## config.mk

```make
export PLATFORM = ihp-sg13g2
export DESIGN_NAME = branch_predictor_bht
export DESIGN_NICKNAME = d
export VERILOG_FILES = /design/src/rtl/branch_predictor_bht.sv
export SDC_FILE = /design/constraint.sdc
export NUM_CORES = 1
export LEC_CHECK = 0
export BUFFER_PORTS_ARGS = -buffer_cell sg13g2_buf_2
export CORE_MARGIN = 20
export CORE_UTILIZATION = 55
export CTS_CLUSTER_DIAMETER = 200
export DETAILED_ROUTE_END_ITERATION = 10
export PLACE_DENSITY = 0.78
export SLEW_MARGIN = 20
export SYNTH_ARGS = -nofsm -noshare
export SYNTH_HDL_FRONTEND = slang
export SYNTH_SLANG_ARGS = --single-unit
```

## constraint.sdc

```tcl
create_clock -name clk -period 1.3 [get_ports clk]
set_input_delay 0 -clock clk [delete_from_list [all_inputs] [get_ports clk]]
set_output_delay 0 -clock clk [all_outputs]
set_load 0.05 [all_outputs]
```

## src/rtl/branch_predictor_bht.sv

```systemverilog
// Untagged branch history table with 2-bit saturating counters and a target per entry.
// The lookup is combinational and reads the pre-update state. Statistics counters saturate.
module branch_predictor_bht #(
  parameter int ENTRIES = 16,
  parameter int PC_W    = 32,
  parameter int CNT_W   = 16
) (
  input  logic              clk,
  input  logic              rst,
  input  logic [1:0]        mode,
  input  logic [PC_W-1:0]   if_pc,
  output logic              pred_taken,
  output logic [PC_W-1:0]   pred_target,
  input  logic              upd_valid,
  input  logic [PC_W-1:0]   upd_pc,
  input  logic              upd_taken,
  input  logic [PC_W-1:0]   upd_target,
  input  logic              upd_mispredict,
  output logic [CNT_W-1:0]  branch_count,
  output logic [CNT_W-1:0]  mispred_count
);

  localparam int IDX_W = $clog2(ENTRIES);

  logic [ENTRIES-1:0] valid_q, valid_d;
  logic [1:0]         cnt_q [ENTRIES];
  logic [1:0]         cnt_d [ENTRIES];
  logic [PC_W-1:0]    tgt_q [ENTRIES];
  logic [PC_W-1:0]    tgt_d [ENTRIES];
  logic [CNT_W-1:0]   branch_count_q, branch_count_d;
  logic [CNT_W-1:0]   mispred_count_q, mispred_count_d;

  logic [IDX_W-1:0]   pi;
  logic [IDX_W-1:0]   ui;
  logic [1:0]         upd_base;
  logic               ent_valid;

  // Word-aligned PCs: bits [1:0] and the high bits do not take part in indexing.
  logic unused_pc_bits;
  assign unused_pc_bits = ^{if_pc, upd_pc};

  assign pi        = if_pc[IDX_W+1:2];
  assign ui        = upd_pc[IDX_W+1:2];
  assign ent_valid = valid_q[pi];
  assign upd_base  = valid_q[ui] ? cnt_q[ui] : 2'b01;

  always_comb begin
    pred_taken = 1'b0;
    case (mode)
      2'b01:   pred_taken = ent_valid;
      2'b11:   pred_taken = ent_valid & cnt_q[pi][1];
      default: pred_taken = 1'b0;
    endcase
    pred_target = ent_valid ? tgt_q[pi] : '0;
  end

  always_comb begin
    valid_d         = valid_q;
    cnt_d           = cnt_q;
    tgt_d           = tgt_q;
    branch_count_d  = branch_count_q;
    mispred_count_d = mispred_count_q;
    if (upd_valid) begin
      valid_d[ui] = 1'b1;
      if (upd_taken) begin
        cnt_d[ui] = (upd_base == 2'b11) ? 2'b11 : upd_base + 2'b01;
        tgt_d[ui] = upd_target;
      end else begin
        cnt_d[ui] = (upd_base == 2'b00) ? 2'b00 : upd_base - 2'b01;
      end
      if (branch_count_q != '1)
        branch_count_d = branch_count_q + CNT_W'(1);
      if (upd_mispredict && (mispred_count_q != '1))
        mispred_count_d = mispred_count_q + CNT_W'(1);
    end
  end

  always_ff @(posedge clk) begin
    if (!rst) begin
      valid_q         <= '0;
      branch_count_q  <= '0;
      mispred_count_q <= '0;
      for (int unsigned i = 0; i < ENTRIES; i++) begin
        cnt_q[i] <= 2'b01;
        tgt_q[i] <= '0;
      end
    end else begin
      valid_q         <= valid_d;
      cnt_q           <= cnt_d;
      tgt_q           <= tgt_d;
      branch_count_q  <= branch_count_d;
      mispred_count_q <= mispred_count_d;
    end
  end

  assign branch_count  = branch_count_q;
  assign mispred_count = mispred_count_q;

endmodule

```

==> results of run 1 <==
layout by cell type (no fill, tap or decap), types with 2 or more instances in the layout:
cell / n
a21oi_1: 547
a21oi_2: 3
a22oi_1: 5
and2_1: 19
and3_1: 4
and4_1: 4
buf_1: 339
buf_16: 103
buf_2: 179
buf_4: 48
buf_8: 109
dfrbpq_1: 566
dfrbpq_2: 26
dlygate4sd3_1: 35
inv_1: 25
mux4_1: 182
nand2_1: 535
nand2b_1: 260
nand3_1: 269
nand4_1: 7
nor2_1: 27
nor2_2: 2
nor2b_1: 14
nor2b_2: 23
nor3_1: 21
nor3_2: 16
nor4_2: 2
o21ai_1: 41
tiehi: 592
xnor2_1: 12
xor2_1: 13
logic make-up (layout without fill, tap and decap cells):
| logic type | after synthesis | after routing | synth area share |
|---|---|---|---|
| simple gates | 1206 | 1206 | 0.180 |
| compound gates | 597 | 597 | 0.0968 |
| flops | 592 | 592 | 0.517 |
| buf+inv | 387 | 838 | 0.0751 |
| mux | 183 | 183 | 0.124 |
| xor+xnor | 25 | 25 | 0.00647 |
| other cells | 1 | 592 | 0.000129 |
power by group:
group	switching (mW)	total (mW)	internal (mW)
Combinational	1.25	2.41	1.16
Clock	5.54	16.4	10.8
Sequential	0.0626	24.9	24.8
layer usage:
metal,part of all wire,GRT usage
Metal5,0.00027,0
Metal4,0.039,0.00187
Metal3,0.42,0.184
Metal2,0.54,0.300
layout make-up:
type | count | share of cell area
flip-flops and latches | 592 | 0.421
inverters | 25 | 0.00197
clock buffers | 97 | 0.0637
repair buffers | 716 | 0.119
multi-input cells | 2011 | 0.333
tie cells | 592 | 0.0622
synth_stat cells:
master | instances | share of area
dfrbpq_1 | 592 | 0.52
a21oi_1 | 550 | 0.089
nand2_1 | 535 | 0.069
nand3_1 | 269 | 0.044
nand2b_1 | 260 | 0.042
buf_1 | 189 | 0.024
mux4_1 | 182 | 0.12
buf_2 | 91 | 0.015
buf_8 | 69 | 0.029
o21ai_1 | 41 | 0.0066
nor2b_1 | 37 | 0.0060
nor2_1 | 27 | 0.0035
inv_1 | 25 | 0.0024
nor3_1 | 22 | 0.0036
and2_1 | 20 | 0.0032
nor3_2 | 15 | 0.0044
xor2_1 | 13 | 0.0034
xnor2_1 | 12 | 0.0031
buf_4 | 11 | 0.0028
nand4_1 | 7 | 0.0014
a22oi_1 | 5 | 0.00097
and3_1 | 4 | 0.00091
and4_1 | 4 | 0.0010
buf_16 | 2 | 0.0016
nor2_2 | 2 | 0.00039
nor4_2 | 2 | 0.00078
a21o_1 | 1 | 0.00023
mux2_1 | 1 | 0.00032
nand2_2 | 1 | 0.00019
nand3b_1 | 1 | 0.00023
tiehi | 1 | 0.00013
stage by stage:
step	hold WS, ns	utilization
after floorplan	0.156	-
after global placement	0.186	0.632
after detailed placement	0.197	0.632
after global routing	0.0182	0.690
after CTS	0.000510	0.687
final	0.0441	0.690
registers in the layout, indices dropped and copies added (netlist names):
signal / flops
tgt_q: 512
cnt_q: 32
branch_count: 16
mispred_count: 16
valid_q: 16
timing repair:
action                     CTS  global route
hold endpoints to repair   312             0
hold buffers                35             0
gates resized for setup     76            44
setup endpoints to repair   33            75
setup buffers                4             9
pin swaps                    1             8
path summary, 6_finish.rpt:
check / endpoint / start / slack (ns)
hold reg to reg: tgt_q[395] / tgt_q[395] / 0.30
setup reg to reg: cnt_q[21] / cnt_q[3] / -0.06
setup / recovery: pred_target[10] / if_pc[3] / -0.17
hold / removal: branch_count[4] / upd_valid / 0.04
worst min-delay path, cell delays in order:
cell	delay [ns]
buf_2	0.07
buf_1	0.14
a21oi_1	0.10
nor3_1	0.04
==> run_results.csv, run 1 <==
group,metric,value,unit
floorplanning,die_w,359,µm
route,totalWireLength,119000,µm
worst_setup_path,endpoint_kind,"primary output",
cells_and_area,finalInstanceArea,69000,µm²
cells_and_area,diodes,0,
route,firstDrtPassIters,5,
logic_synthesis,syn_avg_cell_area,18.7,µm²
logic_synthesis,syn_inst,2991,
clock_network,cts_root_buf,"buf_16",
floorplanning,rows,83,
cells_and_area,fillers,4373,
sta,tightest_slew,0.380,ns
logic_synthesis,ys_seq_area_frac,0.517,
min_path,hold_path.class,"input pin to flip-flop",
route,drc,0,
global_routing,grt_start_max_net_pins,17,
worst_setup_path,reg2reg_depth,7,
clock_network,cts_made_buffers,91,
global_routing,grt_pass1_wl,181000,µm
logic_synthesis,ys_types,31,
route,wl_metal3,50400,µm
worst_setup_path,crit_required,1.30,ns
cells_and_area,instances_no_fill,4033,
power_and_ir_drop,vdd_drop_max,22.2,mV
sta,finalCritPeriodShare,1.13,
worst_setup_path,cp_max_fo,8,
global_routing,grt_usage,0.118,
route,dr_wl_metal4,4610,µm
clock_network,path_clk_slew,0.02,ns
placed_design,place_congestion,0.485,
worst_setup_path,crit_cells,9,
floorplanning,dieArea,129000,µm²
floorplanning,io_pins,168,
route,wl_metal2,63900,µm
cells_and_area,multi_input_area,23000,µm²
clock_network,cts.sinks,592,
cells_and_area,seqCellArea,29000,µm²
worst_setup_path,worstSetupStartpointType,"input pin",
sta,drv_slew,0,
route,drt_iter0_drc,1360,
worst_setup_path,crit_chain,"buf_2 > buf_8 > buf_8 > buf_1 > buf_8 > mux4_1 > mux4_1 > nor2b_2 > buf_8",
logic_synthesis,yosys_warnings,1,
worst_setup_path,crit_buf_inv,6,
worst_setup_path,crit_family,"buffers and inverters",
placed_design,placed_cell_area,63200,µm²
power_and_ir_drop,powerDensity,633,nW/µm²
floorplanning,tap_cells,0,
sta,setup_ws,-0.170,ns
worst_setup_path,cpMostUsedCell,"buf_8",
sta,period_minus_slack,1.47,ns
sta,rsz0062_at_grt,"true",
cells_and_area,nNetsFinal,4132,
clock_network,htreeDepth,4,
placed_design,io_buffers,111,
sta,timing.setup.tns,-5.37,ns
sta,fmax,680,MHz
sta,skew,0.00275,ns
sta,hold_viol_final,0,
power_and_ir_drop,finalPower,43.7,mW
sta,finalSetupViolCount,49,
cells_and_area,drive_gt1_frac,0.127,
sta,slew_headroom,0.848,
route,drtAntennaViolNets,0,
floorplanning,design.core.area,100000,µm²
clock_network,clockBufferDepth,3,
placed_design,dp_slack,-0.212,ns
worst_setup_path,worstPathArrival,1.47,ns
floorplanning,initial_core_util,0.561,
cells_and_area,area_delta_synth_final,23.1,%
logic_synthesis,ys_ff_latch,592,
clock_network,clock_latency,0.34,ns
global_routing,grt_pass1_vias,25000,
route,wl_per_cell,29.5,µm
min_path,whs_path_depth,4,
run,drv_cap,0,
route,dr_total_vias,24800,
status,violations,"max-fanout violations, negative setup slack",
global_routing,antenna_found_initial,0,
global_routing,grt_overflow,0,
worst_setup_path,cpPeakStageDelay,0.31,ns
floorplanning,die_y,359,µm
power_and_ir_drop,p_leak,2410,nW
worst_setup_path,slowest_stage,"buf_1",
route,routed_via_density,6.16,
logic_synthesis,syn_area,56100,µm²
clock_network,cts_tree,"built",
status,outcome,"finished with violations",
placed_design,dp.cells,3888,
placed_design,dpl.hpwl,89500,µm
worst_setup_path,path_class,"input pin to primary output",
sta,fanout_violations,1,
Note: power is estimated with default switching activity, not from simulation.
==> run 2: changes to the inputs <==
clock period = 1.22 ns   (was 1.3 ns; I/O delays follow)
==> run_results.csv, run 2 (same netlist as run 1, synthesis figures left out) <==
group,metric,value,unit
sta,hold_viol_final,0,
sta,drv_slew,0,
power_and_ir_drop,switching_share,0.158,
route,drtAntennaViolNets,0,
sta,finalSetupViolCount,65,
global_routing,grt_usage,0.122,
power_and_ir_drop,p_int,39.3,mW
floorplanning,die_y,359,µm
worst_setup_path,endpoint_kind,"primary output",
cells_and_area,layout_commonest_cell,"tiehi",
min_path,hold_path.class,"input pin to flip-flop",
placed_design,place_congestion,0.485,
sta,fanout_violations,1,
clock_network,htreeDepth,4,
sta,period_minus_slack,1.43,ns
cells_and_area,largest_reg_flops,512,
floorplanning,rows,83,
route,routed_via_density,6.16,
worst_setup_path,crit_required,1.22,ns
power_and_ir_drop,powerDensity,660,nW/µm²
sta,fmax,697,MHz
sta,rsz0062_at_grt,"true",
floorplanning,io_pins,168,
power_and_ir_drop,p_seq_frac,0.568,
power_and_ir_drop,power.net_switching,7.37,mW
route,wl_per_cell,29.8,µm
clock_network,cts_made_buffers,91,
global_routing,grt_pass1_wl,185000,µm
clock_network,cts.sinks,592,
cells_and_area,final_cell_mix,"tiehi (592), dfrbpq_1 (550), nand2_1 (535)",
power_and_ir_drop,p_leak,2350,nW
route,firstDrtPassIters,5,
route,drt_iter0_drc,1469,
status,violations,"max-fanout violations, negative setup slack",
min_path,holdPathEnd,"branch_count[4]",
placed_design,io_buffers,111,
global_routing,grt_start_max_net_pins,17,
cells_and_area,postLayoutCoreUtil,0.707,
cells_and_area,nNetsFinal,4198,
global_routing,grt_pass1_vias,25500,
floorplanning,die_w,359,µm
placed_design,dpl.hpwl,91400,µm
sta,tightest_slew,0.347,ns
floorplanning,dieArea,129000,µm²
placed_design,dp_slack,-0.132,ns
cells_and_area,fillers,4250,
run,drv_cap,0,
worst_setup_path,reg2reg_slack,-0.08,ns
sta,finalCritPeriodShare,1.18,
worst_setup_path,cpMostUsedCell,"buf_8",
worst_setup_path,cp_max_fo,5,
min_path,hold_start,"upd_valid",
worst_setup_path,worstSetupStartpointType,"flip-flop",
worst_setup_path,r2r_end,"cnt_q[29]",
min_path,whs_path_depth,4,
cells_and_area,area_delta_synth_final,26.1,%
route,dr_total_vias,25300,
cells_and_area,diodes,0,
route,wl_metal3,51700,µm
cells_and_area,drive_gt1_frac,0.153,
status,outcome,"finished with violations",
floorplanning,initial_core_util,0.561,
power_and_ir_drop,vdd_drop_max,13.4,mV
route,totalWireLength,122000,µm
clock_network,path_clk_slew,0.02,ns
worst_setup_path,cpPeakStageDelay,0.19,ns
power_and_ir_drop,combPwrFrac,0.058,
power_and_ir_drop,pwr-share-clk,0.374,
sta,slew_headroom,0.862,
global_routing,grt_overflow,0,
worst_setup_path,reg2reg_depth,8,
global_routing,antenna_found_initial,0,
worst_setup_path,r2r_start,"valid_q[7]",
sta,skew,0.00689,ns
clock_network,cts_tree,"built",
route,dr_wl_metal4,5680,µm
cells_and_area,top_register,"tgt_q",
route,drc,0,
clock_network,clockBufferDepth,3,
floorplanning,tap_cells,0,
floorplanning,design.core.area,100000,µm²
sta,timing.setup.tns,-7.32,ns
worst_setup_path,slowest_stage,"dfrbpq_2",
route,wl_metal2,64500,µm
clock_network,cts_root_buf,"buf_16",
clock_network,clock_latency,0.34,ns
cells_and_area,top_regs,"tgt_q: 512 flops, cnt_q: 32 flops",
worst_setup_path,crit_chain,"mux4_1 > nand2b_1 > nand3_1 > o21ai_1 > buf_8 > buf_2 > buf_16 > nor3_2 > buf_8",
worst_setup_path,path_class,"flip-flop to primary output",
worst_setup_path,worstPathArrival,1.43,ns
sta,setup_ws,-0.215,ns
==> run 2: cell count changes in the layout (fill, tap and decap cells not counted), moves of 6 or more <==
| cell | delta |
|---|---|
| a21oi_1 | -29 |
| a21oi_2 | +29 |
| buf_4 | +19 |
| dfrbpq_1 | -16 |
| buf_16 | +6 |
| buf_8 | +39 |
| dfrbpq_2 | +16 |
==> run 2: critical path: cells and delay by family, from the launching register on <==
family | cells | cell delay, ns
mux | 1 | 0.18
compound gates | 1 | 0.08
buf+inv | 4 | 0.41
flops | 1 | 0.19
simple gates | 3 | 0.24
==> run 2: final cells by class <==
cell class / instances / area (µm²) / area share
Clock buffer: 97 / 4400 / 0.0622
Inverter: 25 / 136 / 0.00192
Multi-Input combinational cell: 2011 / 23100 / 0.327
Sequential cell: 592 / 29100 / 0.411
Tie cell: 592 / 4300 / 0.0607
Timing Repair Buffer: 782 / 9670 / 0.137
==> run 2: worst max-delay path by stage <==
stage | endpoint | slack [ns] | startpoint | depth (start not counted)
after floorplan | mispred_count[13] | -0.10 | mispred_count[1] | 8
after global placement | tgt_q[155] | -0.13 | upd_pc[2] | 10
after detailed placement | tgt_q[155] | -0.13 | upd_pc[2] | 10
after CTS | pred_target[10] | -0.29 | valid_q[4] | 8
after global routing | pred_target[7] | -0.37 | valid_q[13] | 9
final | pred_taken | -0.21 | valid_q[12] | 9
==> run 2: power groups by stage <==
stage / clock, mW / combinational, mW / sequential, mW
finish: 17.5 / 2.72 / 26.5
global route: 18.1 / 2.90 / 26.5
CTS: 17.5 / 2.63 / 26.5
detailed placement: 0 / 2.49 / 26.7
global placement: 0 / 2.47 / 26.7
floorplan: 0 / 1.72 / 26.7
==> run 2: routing by layer <==
metal	up-vias	track usage	part of all wire
Metal1	12600	-	-
Metal2	11800	0.308	0.53
Metal3	886	0.189	0.42
Metal4	7	0.00125	0.047
Metal5	-	0	0.00065
==> run 2: per-stage QoR <==
step	instances	area (µm²)	hold WS (ns)	power [mW]
final	4099	70700	0.0592	46.7
after global routing	4099	70700	0.0543	47.6
after CTS	4083	70400	0.00697	46.6
after detailed placement	3943	64700	0.197	29.2
after global placement	3942	64700	0.190	29.2
after floorplan	3582	60400	0.156	28.4
==> run 2: repair_timing <==
action                     CTS  global route
setup buffers               12            18
setup endpoints to repair   64            78
cloned                       0             0
pin swaps                   12            24
resized for setup          109            43
hold buffers                34             0
hold endpoints to repair   287             0
==> run 3: changes to the inputs <==
CORE_UTILIZATION = 56   (was 55)
CTS_BUF_LIST = sg13g2_buf_8   (was default)
GPL_TIMING_DRIVEN = 0   (was default)
PLACE_DENSITY = 0.8   (was 0.78)
==> run_results.csv, run 3 (same netlist as run 1, synthesis figures left out) <==
group,metric,value,unit
floorplanning,dieArea,127000,µm²
worst_setup_path,crit_buf_inv,5,
worst_setup_path,crit_start,"if_pc[4]",
worst_setup_path,r2r_start,"valid_q[10]",
cells_and_area,layout_commonest_cell,"tiehi",
worst_setup_path,cp_max_fo,8,
status,violations,"max-fanout violations, negative setup slack",
power_and_ir_drop,switching_share,0.169,
cells_and_area,finalInstanceArea,68200,µm²
power_and_ir_drop,p_seq_frac,0.655,
placed_design,dpl.hpwl,126000,µm
sta,setup_ws,-0.332,ns
worst_setup_path,endpoint_kind,"primary output",
sta,finalSetupViolCount,124,
clock_network,cts_made_buffers,91,
sta,fmax,644,MHz
worst_setup_path,crit_family,"buffers and inverters",
placed_design,placed_cell_area,63100,µm²
sta,rsz0062_at_grt,"true",
worst_setup_path,reg2reg_slack,-0.15,ns
global_routing,grt_pass1_vias,26300,
worst_setup_path,worstSetupStartpointType,"input pin",
worst_setup_path,crit_chain,"buf_2 > buf_4 > buf_1 > buf_1 > mux4_1 > mux4_1 > nor2b_2 > buf_8",
power_and_ir_drop,powerDensity,591,nW/µm²
worst_setup_path,r2r_end,"cnt_q[19]",
cells_and_area,diodes,0,
route,wl_per_cell,38.7,µm
power_and_ir_drop,vdd_drop_max,16.5,mV
cells_and_area,final_cell_mix,"tiehi (592), dfrbpq_1 (553), nand2_1 (532)",
clock_network,clock_latency,0.39,ns
power_and_ir_drop,p_leak,2370,nW
cells_and_area,area_delta_synth_final,21.7,%
cells_and_area,fillers,4398,
power_and_ir_drop,combPwrFrac,0.075,
status,outcome,"finished with violations",
cells_and_area,top_regs,"tgt_q: 512 flops, cnt_q: 32 flops",
route,drtAntennaViolNets,0,
global_routing,grt_pass1_wl,223000,µm
placed_design,io_buffers,68,
run,drv_cap,0,
clock_network,cts_tree,"built",
floorplanning,tap_cells,0,
global_routing,grt_start_max_net_pins,17,
sta,fanout_violations,1,
floorplanning,initial_core_util,0.566,
worst_setup_path,reg2reg_depth,10,
clock_network,htreeDepth,4,
placed_design,place_congestion,0.502,
route,dr_total_vias,27500,
sta,hold_viol_final,0,
cells_and_area,drive_gt1_frac,0.152,
power_and_ir_drop,p_int,33.5,mW
min_path,hold_start,"upd_valid",
worst_setup_path,worstPathArrival,1.55,ns
clock_network,clockBufferDepth,3,
worst_setup_path,crit_path_end,"pred_target[16]",
cells_and_area,nNetsFinal,4218,
floorplanning,io_pins,168,
placed_design,dp.cells,3934,
worst_setup_path,crit_cells,8,
cells_and_area,top_register,"tgt_q",
cells_and_area,seqCellArea,29100,µm²
clock_network,path_clk_slew,0.03,ns
route,drt_iter0_drc,2302,
clock_network,cts.sinks,592,
worst_setup_path,crit_required,1.22,ns
sta,skew,0.00866,ns
min_path,hold_path.class,"input pin to flip-flop",
floorplanning,die_w,356,µm
clock_network,cts_root_buf,"buf_8",
sta,drv_slew,0,
worst_setup_path,path_class,"input pin to primary output",
floorplanning,design.core.area,99100,µm²
cells_and_area,instances_no_fill,4119,
worst_setup_path,slowest_stage,"buf_1",
worst_setup_path,cpPeakStageDelay,0.33,ns
floorplanning,die_y,356,µm
route,drc,0,
cells_and_area,largest_reg_flops,512,
placed_design,dp_slack,-1.30,ns
cells_and_area,multi_input_area,23200,µm²
sta,slew_headroom,0.822,
global_routing,grt_usage,0.158,
power_and_ir_drop,power.net_switching,6.84,mW
sta,tightest_slew,0.445,ns
route,firstDrtPassIters,5,
route,totalWireLength,159000,µm
route,routed_via_density,6.67,
power_and_ir_drop,pwr-share-clk,0.270,
floorplanning,rows,83,
sta,period_minus_slack,1.55,ns
global_routing,grt_overflow,0,
sta,finalCritPeriodShare,1.27,
global_routing,antenna_found_initial,0,
[run 3: layout make-up]
class | instances | area share
inverters | 25 | 0.00202
plain buffers | 346 | 0.0596
clock buffers | 97 | 0.0335
multi-input cells | 2011 | 0.340
flip-flops and latches | 592 | 0.426
tie cells | 592 | 0.0630
repair buffers | 456 | 0.0758
[run 3: tightest hold or removal path: stages]
cell and delay [ns]:
buf_2 0.05, buf_2 0.13, and3_2 0.18, nor3_1 0.04
[run 3: per-stage QoR]
| stage | TNS (ns) | power [mW] | utilization | hold slack (ns) |
|---|---|---|---|---|
| floorplan | -0.806 | 28.4 | - | 0.156 |
| global placement | -33.96 | 29.1 | 0.616 | 0.255 |
| detailed placement | -545.47 | 29.4 | 0.637 | 0.198 |
| CTS | -11.55 | 40.0 | 0.683 | 0.0276 |
| global route | -19.44 | 41.0 | 0.689 | 0.00392 |
| finish | -12.89 | 40.4 | 0.689 | 0.0538 |
[run 3: repair_timing]
| item | CTS | global route |
|---|---|---|
| endpoints found under the setup margin | 600 | 455 |
| setup buffers | 43 | 30 |
| hold endpoints to repair | 249 | 0 |
| pin swaps | 35 | 33 |
| gates resized for setup | 303 | 115 |
| hold buffers | 35 | 0 |
[run 3: how the worst min path moves through the flow]
stage | to | cells past startpoint | slack (ns)
floorplan | pred_taken | 2 | 0.16
global placement | pred_taken | 4 | 0.25
detailed placement | branch_count[4] | 3 | 0.20
CTS | cnt_q[5] | 5 | 0.03
global route | branch_count[4] | 4 | 0.004
finish | branch_count[4] | 4 | 0.05
[run 3: routing by layer]
| layer | track usage | vias up | share of wire | routed length (µm) |
|---|---|---|---|---|
| Metal4 | 0.0213 | 111 | 0.10 | 16400 |
| Metal5 | 0.00246 | - | 0.0096 | 1520 |
| Metal3 | 0.263 | 1808 | 0.45 | 72100 |
| Metal1 | - | 12600 | - | - |
| Metal2 | 0.357 | 12900 | 0.44 | 69400 |
[run 3: power groups by stage]
stage	Sequential, mW	Combinational, mW	Clock (mW)
finish	26.5	3.03	10.9
global route	26.4	3.15	11.4
CTS	26.5	2.86	10.7
detailed placement	26.7	2.63	0
global placement	26.7	2.37	0
floorplan	26.7	1.72	0
